**src/rtl/pipe_skid_reg32_if.sv**
```systemverilog
// Valid/ready handshake bundle for pipe_skid_reg32: producer side (in_*) and consumer side (out_*).
interface pipe_skid_reg32_if #(
  parameter int unsigned WIDTH = 32
) ();
  logic [WIDTH-1:0] in_data;
  logic             in_valid;
  logic             in_ready;
  logic [WIDTH-1:0] out_data;
  logic             out_valid;
  logic             out_ready;

  // Environment side: drives the producer and consumer stages.
  modport master (
    output in_data, in_valid, out_ready,
    input  in_ready, out_data, out_valid
  );

  // Register side.
  modport slave (
    input  in_data, in_valid, out_ready,
    output in_ready, out_data, out_valid
  );
endinterface

```
**src/rtl/pipe_skid_reg32.sv**
```systemverilog
// Two-entry elastic pipeline register (main + skid) with registered in_ready,
// full 1 word/cycle throughput and synchronous flush.
module pipe_skid_reg32 #(
  parameter int unsigned WIDTH = 32
) (
  input  logic                     clk,
  input  logic                     rst_n,
  input  logic                     flush,
  pipe_skid_reg32_if.slave         bus,
  output logic [1:0]               count
);

  typedef enum logic [1:0] {
    EMPTY = 2'd0,
    ONE   = 2'd1,
    FULL  = 2'd2
  } state_t;

  state_t           state_q, state_d;
  logic [WIDTH-1:0] main_q, skid_q;
  logic             load_main_in, load_main_skid, load_skid;
  logic             in_xfer, out_xfer;

  // All outputs decode from registers only; no input reaches an output combinationally.
  always_comb begin
    bus.out_valid = (state_q != EMPTY);
    bus.in_ready  = (state_q != FULL);
    bus.out_data  = main_q;
    count         = state_q;
  end

  assign in_xfer  = bus.in_valid  & bus.in_ready;
  assign out_xfer = bus.out_valid & bus.out_ready;

  always_ff @(posedge clk or negedge rst_n) begin
    if (!rst_n) state_q <= EMPTY;
    else        state_q <= state_d;
  end

  always_comb begin
    state_d        = state_q;
    load_main_in   = 1'b0;
    load_main_skid = 1'b0;
    load_skid      = 1'b0;
    if (flush) begin
      state_d = EMPTY;
    end else begin
      unique case (state_q)
        EMPTY: begin
          if (in_xfer) begin
            load_main_in = 1'b1;
            state_d      = ONE;
          end
        end
        ONE: begin
          if (in_xfer && out_xfer) begin
            load_main_in = 1'b1;
          end else if (in_xfer) begin
            load_skid = 1'b1;
            state_d   = FULL;
          end else if (out_xfer) begin
            state_d = EMPTY;
          end
        end
        FULL: begin
          if (out_xfer) begin
            load_main_skid = 1'b1;
            state_d        = ONE;
          end
        end
        default: state_d = EMPTY;
      endcase
    end
  end

  always_ff @(posedge clk or negedge rst_n) begin
    if (!rst_n) begin
      main_q <= '0;
      skid_q <= '0;
    end else begin
      if (load_main_in)        main_q <= bus.in_data;
      else if (load_main_skid) main_q <= skid_q;
      if (load_skid)           skid_q <= bus.in_data;
    end
  end

endmodule

```
**src/flat_wrapper.sv**
```systemverilog
// flat-port wrapper written by rule: the top's interface ports become plain ports
module pipe_skid_reg32_flat 
#(
  parameter int unsigned WIDTH = 32
)
  (clk, rst_n, flush, count, bus_in_data, bus_in_valid, bus_out_ready, bus_in_ready, bus_out_data, bus_out_valid);
  pipe_skid_reg32_if #(.WIDTH(WIDTH)) bus_i ();
  input  logic clk;
  input  logic rst_n;
  input  logic flush;
  output logic [1:0] count;
  input wire logic [$bits(bus_i.in_data)-1:0] bus_in_data;
  input wire logic [$bits(bus_i.in_valid)-1:0] bus_in_valid;
  input wire logic [$bits(bus_i.out_ready)-1:0] bus_out_ready;
  output wire logic [$bits(bus_i.in_ready)-1:0] bus_in_ready;
  output wire logic [$bits(bus_i.out_data)-1:0] bus_out_data;
  output wire logic [$bits(bus_i.out_valid)-1:0] bus_out_valid;
  assign bus_i.in_data = bus_in_data;
  assign bus_i.in_valid = bus_in_valid;
  assign bus_i.out_ready = bus_out_ready;
  assign bus_in_ready = bus_i.in_ready;
  assign bus_out_data = bus_i.out_data;
  assign bus_out_valid = bus_i.out_valid;
  pipe_skid_reg32 #(.WIDTH(WIDTH)) u_core (.clk(clk), .rst_n(rst_n), .flush(flush), .bus(bus_i), .count(count));
endmodule
```
**config.mk**
```make
export PLATFORM = asap7
export DESIGN_NAME = pipe_skid_reg32_flat
export DESIGN_NICKNAME = d
export VERILOG_FILES = /design/src/rtl/pipe_skid_reg32_if.sv /design/src/rtl/pipe_skid_reg32.sv /design/src/flat_wrapper.sv
export SDC_FILE = /design/constraint.sdc
export NUM_CORES = 1
export LEC_CHECK = 0
export BUFFER_PORTS_ARGS = -buffer_cell BUFx2_ASAP7_75t_R
export CAP_MARGIN = 25
export CORE_ASPECT_RATIO = 1.4
export CORE_MARGIN = 1.2
export CORE_UTILIZATION = 61
export CORNER = BC
export DETAILED_ROUTE_END_ITERATION = 12
export MAX_ROUTING_LAYER = M5
export PLACE_DENSITY = 0.87
export SETUP_SLACK_MARGIN = 20.0
export SYNTH_ARGS = -nofsm -noshare
export SYNTH_HDL_FRONTEND = slang
export SYNTH_SLANG_ARGS = --single-unit
```
**constraint.sdc**
```tcl
# times in ps, capacitances in fF
create_clock -name clk -period 275 [get_ports clk]
set_input_delay 41.25 -clock clk [delete_from_list [all_inputs] [get_ports clk]]
set_output_delay 41.25 -clock clk [all_outputs]
set_load 5 [all_outputs]
```
# Word level (Yosys, flattened, before mapping)
# Index checks and enable logic that the tools add are counted.
dict set report word_totals {
  n_memories 0
  word_cells 36
  in_bits 37
  register_bits 66
  latch_bits 0
  mem_bits_rw 0
  out_inout_bits 36
  mem_bits_ro 0
}
dict set report classes {
  addsub 0
  n_shift 0
  reduce_logical 5
  div_mod_pow 0
  order_cmp 0
  eq_ne 7
  n_bitwise 2
  n_mul 0
  n_mux 19
}
# op n
set op_table {}
lappend op_table {{32-bit 2-to-1 mux} 2}
lappend op_table {{2-bit 2-to-1 mux} 6}
lappend op_table {{1-bit 2-to-1 mux} 9}
lappend op_table {{3-bit by 2-bit inequality test with 1-bit output (second input constant)} 2}
lappend op_table {{2-bit one-hot mux with 3 select lines} 1}
lappend op_table {{4-bit by 2-bit inequality test with 1-bit output (second input constant)} 1}
lappend op_table {{4-bit AND reduction} 1}
lappend op_table {{2-bit nonzero test} 2}
lappend op_table {{3-bit inequality test (second input constant)} 1}
lappend op_table {{1-bit bitwise AND} 2}
lappend op_table {{2-bit by 1-bit == test with 1-bit output (second input constant)} 1}
lappend op_table {{2-bit == test (second input constant)} 1}
lappend op_table {{2-bit zero test} 1}
lappend op_table {{2-bit inequality test (second input constant)} 1}
lappend op_table {{1-bit one-hot mux with 2 select lines} 1}
lappend op_table {{1-bit logical AND} 1}

# Depth between registers and ports, before layout
# Gate-level depths: netlist (run 1).
dict set report depth {
  ltp_word 7
  depth_mapped 7
  ltp_nobuf 4
}

# Worst setup path before layout (run 1)
# Ideal clock, no wire load.
dict set report synth_timing {
  path_type {register to register}
  from {register u_core.state_q[1] (netlist: u_core.count[1])}
  to {register u_core.main_q[0] (netlist: u_core.bus.out_data[0])}
  synth_period_minus_slack_ps 181.8
  path_stages_with_launch 6
  path_buffers 1
  arrival_ps 166.8
  required_time_ps 259.9
  path_slack_ps 93.2
  setup_time_ps 15.1
  path_cell_list {DFFASRHQNx1 INVx1 AOI21x1 BUFx2 OA21x2 AOI21x1}
}
dict set report synth_between {
  elab_chain_len 7
  elab_cells_between_ends 17
  cone_classes {eq/ne (3); mux (8); bitwise (2); reduce/logical (4)}
}
# element line_no
set synth_lines {}
lappend synth_lines {{start, declared} pipe_skid_reg32.sv:19} ;# state_t state_q, state_d;
lappend synth_lines {{start signal, assigned} pipe_skid_reg32.sv:37} ;# else state_q <= state_d;
lappend synth_lines {{2-bit inequality test or 2-bit nonzero test (tied branches)} {pipe_skid_reg32.sv:27, pipe_skid_reg32.sv:26}}
lappend synth_lines {{1-bit bitwise AND (on tied branches)} {pipe_skid_reg32.sv:32, pipe_skid_reg32.sv:33}}
lappend synth_lines {{1-bit logical AND} pipe_skid_reg32.sv:56} ;# if (in_xfer && out_xfer) begin
lappend synth_lines {{1-bit 2-to-1 mux} pipe_skid_reg32.sv:56}
lappend synth_lines {{1-bit one-hot mux with 2 select lines} pipe_skid_reg32.sv:48} ;# unique case (state_q)
lappend synth_lines {{1-bit 2-to-1 mux} pipe_skid_reg32.sv:45} ;# if (flush) begin
lappend synth_lines {{32-bit 2-to-1 mux or 2-bit nonzero test (tied branches)} --}
lappend synth_lines {{end signal, assigned} pipe_skid_reg32.sv:81} ;# if (load_main_in) main_q <= bus.in_data;
lappend synth_lines {{end signal, assigned} pipe_skid_reg32.sv:82} ;# else if (load_main_skid) main_q <= skid_q;
lappend synth_lines {{end, declared} pipe_skid_reg32.sv:20} ;# logic [WIDTH-1:0] main_q, skid_q;
# Several ways; a longest one is shown, not always the timed one.
# A chain may end at the register's enable or synchronous reset.

# Worst setup path in the final report (run 1)
dict set report layout_timing {
  from {register u_core.state_q[0] (netlist: u_core.count[0])}
  to {register u_core.main_q[25] (netlist: u_core.bus.out_data[25])}
}
# Same word-level chain as after synthesis.

==> impl_metrics.py, run 1 <==
metrics = {
    "clock_network": {
        "cts_resized": 0,
        "cts_tree": "built",
        "cts.sinks": 66,
        "h-tree-depth": 3,
        "clock_path_buffers": 2,
        "clkLatencyLatePin_ps": 45,
        "post-cts-setup-buffers": 0,
        "holdBufCountCts": 0,
        "cts_root_buffer": "BUFx2",
        "path_clk_slew_ps": 23,
        "cts_made_buffers": 9,
    },
    "worst_setup_path": {
        "endpoint_kind": "register",
        "r2r_cells": 4,
        "rrSetupSlack_ps": 62,
        "required_ps": 314,
        "start_kind": "register",
        "cp-startpoint": "u_core.count[0]$_DFFE_PN0P_",
        "critical_path.reg2reg.endpoint": "u_core.bus.out_data[25]$_DFFE_PN0P_",
        "critPathArrivalTime_ps": 252,
        "timing.rr.start": "u_core.count[0]$_DFFE_PN0P_",
        "critPathKind": "register to register",
        "cp_max_fo": 31,
    },
    "min_path": {
        "hold_depth": 2,
        "hold_end": "u_core.skid_q[23]$_DFFE_PN0P_",
        "min_from": "bus_in_data[23]",
        "hp-class": "input port to register",
    },
    "sta": {
        "timing.fmax_ghz": 4.69,
        "worst_slew_pin_slew_ps": 170,
        "period_needed_ps": 213,
        "hold_violations": 0,
        "tns_ps": 0,
        "skew_ps": 3.01,
        "finalCritPeriodShare": 0.776,
        "slew_viol_final": 0,
        "rsz0062_at_grt": "false",
        "worst_slack_ps": 61.6,
        "slew_headroom": 0.469,
        "setup_violations": 0,
    },
    "cells_and_area": {
        "final_common_cell": "BUFx2",
        "final_area_um2": 60.8,
        "syn2layout_area_growth_pct": 20.8,
        "most-common-layout-cells": "BUFx2 (83), INVx1 (66), DFFASRHQNx1 (66), TIEHIx1 (66), AO21x1 (65)",
        "nets": 537,
        "layoutNonFillerInstCount": 582,
        "drive_above_1_share": 0.327,
        "fill_cells": 402,
        "diodes": 0,
    },
    "synth": {
        "synthXorXnorAreaFrac": 0,
        "synth_ff_type": "DFFASRHQNx1",
        "yosysUniqueCellTypes": 23,
        "ys_warn_count": 1,
        "synth_fa_ha_area_frac": 0,
        "synthCells": 369,
        "synth-simple-area-share": 0.136,
        "ys_seq_area_frac": 0.497,
        "ys_async_sr_fraction": 1.00,
        "synth-seq-cells": 66,
        "syn_area_per_cell_um2": 0.136,
        "synth_compound_area_frac": 0.264,
        "synth_comb_area_leader": "compound AO/OA/AOI/OAI gates",
        "syn-cell-area_um2": 50.3,
    },
    "place": {
        "postPlaceCellArea_um2": 59.5,
        "dp_slack_ps": 65.7,
        "place_inst": 567,
        "io_buffers": 72,
        "hpwl_um": 673,
        "place.gp.congestion": 0.606,
    },
    "floorplanning": {
        "start_util": 0.627,
        "die_width_um": 10.1,
        "dieHeight_um": 13.1,
        "row_count": 39,
        "io_pins": 73,
        "die-area_um2": 132,
        "core_region_area_um2": 80.2,
    },
    "global_route": {
        "first_global_vias": 3456,
        "grt_util_all_layers": 0.118,
        "grt_max_degree": 36,
        "overflow": 0,
        "grt_first_pass_wirelength_um": 1560,
    },
    "status": {
        "status": "complete, no violations",
    },
    "drt": {
        "initialDrtViolationCount": 65,
        "num_vias": 3602,
        "dr.pass1.iters": 4,
        "vias_per_cell": 6.19,
        "drc_errors": 0,
        "ant_nets": 0,
        "wl_per_cell_um": 1.63,
        "totalWireLength_um": 946,
    },
    "run": {
        "max-cap-violations": 0,
    },
    "power": {
        "p_total_w": 0.00119,
        "peakVddDrop_uv": 5030,
        "p_per_area_mw_per_mm2": 19600,
        "power.leakage_nw": 28.4,
    },
}
==> per-layer routing <==
metal / track usage / wire length [um]
M6: - / 0
M5: 0.0393 / 46
M7: - / 0
M4: 0.0270 / 97
M3: 0.183 / 484
M2: 0.196 / 318
==> worst max-delay path: stages (launching register included) <==
cell and delay [ps]:
DFFASRHQNx1 64, OR2x2 27, NAND2x1 76, AO21x1 29
AOI21x1 8
==> worst max path at each step <==
stage / to / slack [ps]
finish: u_core.bus.out_data[25]$_DFFE_PN0P_ / 62
CTS: u_core.bus.out_data[25]$_DFFE_PN0P_ / 62
global route: u_core.bus.out_data[26]$_DFFE_PN0P_ / 55
floorplan: u_core.bus.out_data[0]$_DFFE_PN0P_ / 93
detailed placement: u_core.bus.out_data[31]$_DFFE_PN0P_ / 66
global placement: u_core.bus.out_data[25]$_DFFE_PN0P_ / 68
==> synth_stat cells (2+ instances only) <==
master       number  area [um^2]
NAND2x1           5        0.437
AOI211x1          2        0.350
BUFx2            15         1.09
BUFx3             7        0.612
NOR2x1           32         2.80
INVx1            66         2.89
AO21x1           65         5.69
OA21x2           31         3.16
AOI21x1          32         3.73
BUFx6f            3        0.437
DFFASRHQNx1      66         25.0
AND2x2           34         2.97
==> area by class of cell <==
cell class                      instances  area, um^2  area share
Multi-Input combinational cell        210        20.2       0.332
Sequential cell                        66        25.0       0.412
Timing Repair Buffer                   80        6.18       0.102
Clock buffer                           13        1.15      0.0190
Clock inverter                          2       0.146     0.00240
Tap cell                               78        2.27      0.0374
Tie cell                               66        2.89      0.0475
Inverter                               67        2.95      0.0485
==> kinds of logic (layout without fill, tap and decap cells) <==
family	count (synthesis)	in the layout
buf+inv	92	162
simple gates	77	77
other cells	1	66
flops	66	66
compound gates	133	133
==> registers in the layout (all words and copies together) (netlist names) <==
name	count
u_core.bus.out_data	32
u_core.count	2
u_core.skid_q	32
==> metrics by stage <==
stage / util / hold slack [ps]
finish: 0.758 / 6.92
global route: 0.758 / 2.84
CTS: 0.758 / 5.54
detailed placement: 0.742 / 48.1
global placement: 0.742 / 48.0
floorplan: - / 24.3
==> power by group <==
group	switching [W]	total (W)	internal, W	leakage, nW
registers	0.0000684	0.000535	0.000467	7.95
logic	0.000235	0.000442	0.000208	19.5
clock network	0.000125	0.000214	0.0000888	0.881
No activity file was read; power rests on OpenSTA's default activity.
==> run 2, diff against run 1 <==
- ABC_AREA: default -> 1
- CORE_UTILIZATION: 61 -> 52
- PLACE_DENSITY: 0.87 -> 0.79
- clock period: 275 -> 189 ps (I/O delays scaled with it)
==> impl_metrics.py, run 2 <==
metrics = {
    "place": {
        "place.gp.congestion": 0.586,
        "hpwl_um": 808,
        "io_buffers": 72,
        "dp_slack_ps": 6.41,
    },
    "global_route": {
        "overflow": 0,
        "grt_max_degree": 28,
        "first_global_vias": 4341,
        "grt_util_all_layers": 0.119,
        "grt_first_pass_wirelength_um": 1960,
    },
    "sta": {
        "hold_violations": 0,
        "rsz0062_at_grt": "true",
        "period_needed_ps": 180,
        "finalCritPeriodShare": 0.951,
        "slew_headroom": 0.734,
        "slew_viol_final": 0,
        "worst_slack_ps": 9.34,
        "worst_slew_pin_slew_ps": 85.2,
        "skew_ps": 2.77,
        "setup_violations": 0,
        "timing.fmax_ghz": 5.57,
        "tns_ps": 0,
    },
    "cells_and_area": {
        "final_common_cell": "BUFx2",
        "most-common-layout-cells": "BUFx2 (102), INVx1 (99), OAI21x1 (66), DFFASRHQNx1 (66), TIEHIx1 (66)",
        "drive_above_1_share": 0.337,
        "nets": 675,
        "syn2layout_area_growth_pct": 38.8,
        "diodes": 0,
        "fin_util": 0.741,
        "fill_cells": 505,
    },
    "clock_network": {
        "cts.sinks": 66,
        "cts_made_buffers": 9,
        "path_clk_slew_ps": 17,
        "clock_path_buffers": 2,
        "cts_tree": "built",
        "cts_root_buffer": "BUFx4",
        "clkLatencyLatePin_ps": 46,
        "h-tree-depth": 3,
    },
    "status": {
        "status": "complete, no violations",
    },
    "worst_setup_path": {
        "timing.rr.start": "u_core.count[0]$_DFFE_PN0P_",
        "rrSetupSlack_ps": 9,
        "critPathKind": "register to register",
        "required_ps": 223,
        "endpoint_kind": "register",
        "critPathArrivalTime_ps": 214,
        "cp_max_fo": 7,
        "r2r_cells": 9,
        "start_kind": "register",
        "critical_path.reg2reg.endpoint": "u_core.bus.out_data[12]$_DFFE_PN0P_",
    },
    "drt": {
        "initialDrtViolationCount": 87,
        "wl_per_cell_um": 1.65,
        "dr.pass1.iters": 4,
        "vias_per_cell": 5.83,
        "num_vias": 4272,
        "totalWireLength_um": 1210,
        "ant_nets": 0,
        "drc_errors": 0,
    },
    "run": {
        "max-cap-violations": 0,
    },
    "synth": {
        "synth-seq-cells": 66,
        "synth_commonest_cells": "INVx1 (99), DFFASRHQNx1 (66), OAI21x1 (66)",
        "synth_most_common_cell": "INVx1",
        "synth_area_leaders": "DFFASRHQNx1 (44%), OAI21x1 (13%), NAND3x1 (9.6%)",
        "synth_top_area_frac": 0.438,
        "synth_area_leader_cell": "DFFASRHQNx1",
        "syn_area_per_cell_um2": 0.138,
        "ys_seq_area_frac": 0.438,
        "yosysUniqueCellTypes": 19,
        "synth_ff_type": "DFFASRHQNx1",
        "ys_async_sr_fraction": 1.00,
        "ys_warn_count": 1,
        "syn-cell-area_um2": 57.1,
        "synthCells": 415,
    },
    "floorplanning": {
        "die-area_um2": 167,
        "dieHeight_um": 14.8,
        "core_region_area_um2": 107,
        "die_width_um": 11.3,
        "io_pins": 73,
        "row_count": 45,
        "start_util": 0.534,
    },
    "power": {
        "peakVddDrop_uv": 7780,
        "p_per_area_mw_per_mm2": 31500,
        "power.leakage_nw": 43.1,
    },
    "min_path": {
        "hp-class": "input port to asynchronous set/reset pin",
    },
}
run 2: changes by cell type in the layout (fill, tap and decap cells not counted), moves of 8 or more:
cell     change
AO21x1      -65
OAI21x1     +65
BUFx3       +35
AND2x2      -33
INVx1       +33
NAND3x1     +32
OA21x2      -31
NAND2x1     +24
BUFx6f      +20
BUFx2       +19
NAND2x2     +14
BUFx4        +9
NOR2x2       +8
run 2: where the power goes:
part	switching [W]	leakage, nW	internal, W
Sequential	0.0000616	7.64	0.000778
Clock	0.000199	1.79	0.000273
Combinational	0.000761	33.7	0.000423
run 2: worst max path at each step:
stage,start,to,slack [ps]
5_1_grt,u_core.count[0]$_DFFE_PN0P_,u_core.bus.out_data[12]$_DFFE_PN0P_,4
4_1_cts,u_core.count[1]$_DFFE_PN0P_,bus_in_ready,12
3_5_place_dp,u_core.count[1]$_DFFE_PN0P_,u_core.skid_q[28]$_DFFE_PN0P_,6
2_1_floorplan,u_core.count[1]$_DFFE_PN0P_,u_core.skid_q[24]$_DFFE_PN0P_,18
3_3_place_gp,flush,u_core.bus.out_data[7]$_DFFE_PN0P_,8
6_report,u_core.count[0]$_DFFE_PN0P_,u_core.bus.out_data[12]$_DFFE_PN0P_,9
run 2: routing by layer:
metal | wire [um] | share of wire | global-route usage | vias up
M1 | - | - | - | 1635
M2 | 393 | 0.32 | 0.183 | 2365
M3 | 666 | 0.55 | 0.203 | 221
M4 | 99 | 0.082 | 0.0269 | 51
M5 | 50 | 0.041 | 0.0282 | 0
M6 | 0 | 0 | - | 0
M7 | 0 | 0 | - | -
run 2: area by class of cell:
type                    instances  area [um^2]  share of cell area
tie cells                      66         2.89              0.0364
repair buffers                170         15.2               0.192
clock buffers                  14         1.97              0.0248
well taps                      90         2.62              0.0331
clock inverters                 2        0.160             0.00202
multi-input cells             222         26.7               0.337
inverters                     103         4.67              0.0589
flip-flops and latches         66         25.0               0.316
run 2: repair_timing:
action / CTS / global route
endpoints found under the hold margin: 86 / 0
pin swaps: 2 / 10
hold buffers: 33 / 0
gates resized for setup: 27 / 36
setup endpoints to repair: 68 / 69
cloned: 6 / 5
setup buffers: 21 / 9
run 2: per-stage QoR:
stage | std cells | instance area [um^2] | total power, W | hold WS, ps
after floorplan | 480 | 60.5 | 0.00171 | 11.4
after global placement | 643 | 68.7 | 0.00191 | 42.4
after detailed placement | 643 | 68.7 | 0.00193 | 42.1
after CTS | 719 | 76.5 | 0.00245 | 3.30
after global routing | 733 | 79.2 | 0.00257 | 2.13
final | 733 | 79.2 | 0.00250 | 1.67
run 2: cell families (layout without fill, tap and decap cells):
family | after synthesis | after routing | share of synthesized area
buffers and inverters | 127 | 289 | 0.120
DFF | 66 | 66 | 0.438
other | 1 | 66 | 0.000766
AOI/OAI and AO/OA | 100 | 100 | 0.204
and+or+nand+nor | 121 | 122 | 0.237
run 2: worst max-delay path, stage by stage (launching register included):
cell,delay (ps)
DFFASRHQNx1,44
BUFx6f,18
INVx5,8
NAND2x2,9
NAND2x2,9
BUFx3,16
NAND2x2,14
BUFx6f,22
NOR2x1,11
OAI21x1,10
==> run 3, diff against run 2 <==
- CELL_PAD_IN_SITES_DETAIL_PLACEMENT: default -> 1
- CELL_PAD_IN_SITES_GLOBAL_PLACEMENT: default -> 1
- CORE_UTILIZATION: 52 -> 41
- PLACE_DENSITY: 0.79 -> default
- PLACE_DENSITY_LB_ADDON: default -> 0.1
==> impl_metrics.py, run 3 (synthesized netlist as in run 2, its figures left out) <==
metrics = {
    "sta": {
        "setup_violations": 0,
        "slew_viol_final": 0,
        "finalCritPeriodShare": 0.959,
        "period_needed_ps": 181,
        "hold_violations": 0,
        "tns_ps": 0,
        "skew_ps": 2.50,
        "worst_slew_pin_slew_ps": 64.0,
        "slew_headroom": 0.800,
        "rsz0062_at_grt": "true",
        "timing.fmax_ghz": 5.52,
    },
    "clock_network": {
        "path_clk_slew_ps": 18,
        "cts.sinks": 66,
        "cts_root_buffer": "BUFx4",
        "clkLatencyLatePin_ps": 47,
        "h-tree-depth": 3,
        "clock_path_buffers": 2,
        "cts_tree": "built",
        "cts_made_buffers": 9,
    },
    "floorplanning": {
        "core_region_area_um2": 136,
        "die_width_um": 12.4,
        "row_count": 51,
        "start_util": 0.419,
        "dieHeight_um": 16.4,
        "io_pins": 73,
        "die-area_um2": 202,
    },
    "cells_and_area": {
        "most-common-layout-cells": "BUFx2 (102), INVx1 (99), OAI21x1 (66), DFFASRHQNx1 (66), TIEHIx1 (66)",
        "fill_cells": 1028,
        "diodes": 0,
        "nets": 662,
        "syn2layout_area_growth_pct": 38.9,
        "seqCellArea_um2": 25.0,
        "drive_above_1_share": 0.325,
        "fin_util": 0.583,
        "multi_input_area_um2": 26.8,
        "final_common_cell": "BUFx2",
    },
    "global_route": {
        "use_m3": 0.182,
        "use_m2": 0.160,
        "grt_max_degree": 35,
        "m4_usage": 0.0188,
        "first_global_vias": 4355,
        "grt_first_pass_wirelength_um": 2070,
        "grt_util_all_layers": 0.104,
        "overflow": 0,
        "busiest_layer": "M3",
    },
    "drt": {
        "wl_per_cell_um": 1.74,
        "totalWireLength_um": 1270,
        "dr.pass1.iters": 3,
        "vias_per_cell": 5.57,
        "drc_errors": 0,
        "initialDrtViolationCount": 45,
        "ant_nets": 0,
        "num_vias": 4080,
    },
    "power": {
        "peakVddDrop_uv": 7480,
        "p_per_area_mw_per_mm2": 30400,
        "power.leakage_nw": 43.7,
    },
    "worst_setup_path": {
        "endpoint_kind": "register",
        "start_kind": "register",
        "critPathKind": "register to register",
        "cp_max_fo": 8,
        "critPathArrivalTime_ps": 215,
        "required_ps": 222,
    },
    "place": {
        "hpwl_um": 890,
        "io_buffers": 72,
        "place.gp.congestion": 0.580,
    },
    "run": {
        "max-cap-violations": 0,
    },
    "min_path": {
        "hp-class": "input port to asynchronous set/reset pin",
    },
    "status": {
        "status": "complete, no violations",
    },
}
## run 3: cell count changes in the layout (fill, tap and decap cells not counted), sizes merged
cell	change
BUF	-16
INV	+3
## run 3: cell type report
class / instances / share of cell area
Multi-Input combinational cell: 222 / 0.338
Tie cell: 66 / 0.0364
Timing Repair Buffer: 157 / 0.192
Clock inverter: 5 / 0.00570
Sequential cell: 66 / 0.316
Inverter: 103 / 0.0589
Tap cell: 102 / 0.0375
Clock buffer: 11 / 0.0160
## run 3: path summary, 6_finish.rpt
path	startpoint	end	slack [ps]	depth (start not counted)
worst max-delay path	u_core.count[1]$_DFFE_PN0P_	u_core.skid_q[10]$_DFFE_PN0P_	8	8
max in group asynchronous	rst_n	u_core.count[1]$_DFFE_PN0P_	157	3
min in group clk	bus_in_data[21]	u_core.skid_q[21]$_DFFE_PN0P_	5	4
worst min register to register	u_core.skid_q[12]$_DFFE_PN0P_	u_core.bus.out_data[12]$_DFFE_PN0P_	49	3
worst min-delay path	rst_n	u_core.bus.out_data[5]$_DFFE_PN0P_	4	3
worst max register to register	u_core.count[1]$_DFFE_PN0P_	u_core.skid_q[10]$_DFFE_PN0P_	8	8
## run 3: per-stage QoR
step	cells	total power, W	instance area, um^2	worst slack, ps	hold WS, ps
2_1_floorplan	480	0.00171	60.5	17.8	11.4
4_1_cts	725	0.00239	77.6	9.56	3.49
5_1_grt	732	0.00249	79.3	1.50	3.36
6_report	732	0.00241	79.3	7.70	3.72
3_3_place_gp	657	0.00192	69.4	2.63	33.3
3_5_place_dp	657	0.00194	69.4	3.03	33.2
## run 3: power breakdown
group / internal [W] / total, W / switching, W
logic: 0.000429 / 0.00118 / 0.000748
registers: 0.000777 / 0.000838 / 0.0000609
clock network: 0.000178 / 0.000391 / 0.000213
total: 0.00138 / 0.00241 / 0.00102
## run 3: critical path, stage by stage (launching register included)
cell,delay [ps]
DFFASRHQNx1,48
BUFx6f,19
NAND3x1,18
NOR2x2,12
NAND2x2,13
BUFx6f,18
BUFx24,20
NAND2x1,9
OAI21x1,6
## run 3: routing by layer
| layer | wire length (um) | vias up | share of wire |
|---|---|---|---|
| M7 | 0 | - | 0 |
| M6 | 0 | 0 | 0 |
| M5 | 53 | 0 | 0.042 |
| M4 | 62 | 56 | 0.049 |
| M3 | 706 | 142 | 0.55 |
| M2 | 451 | 2274 | 0.35 |
| M1 | - | 1608 | - |
## run 3: repair_timing
action | in CTS | in global routing
pin swaps | 13 | 7
endpoints found under the setup margin | 69 | 69
hold buffers | 34 | 0
resized for setup | 49 | 19
setup buffers | 10 | 6
cloned | 8 | 1
hold endpoints to repair | 71 | 0
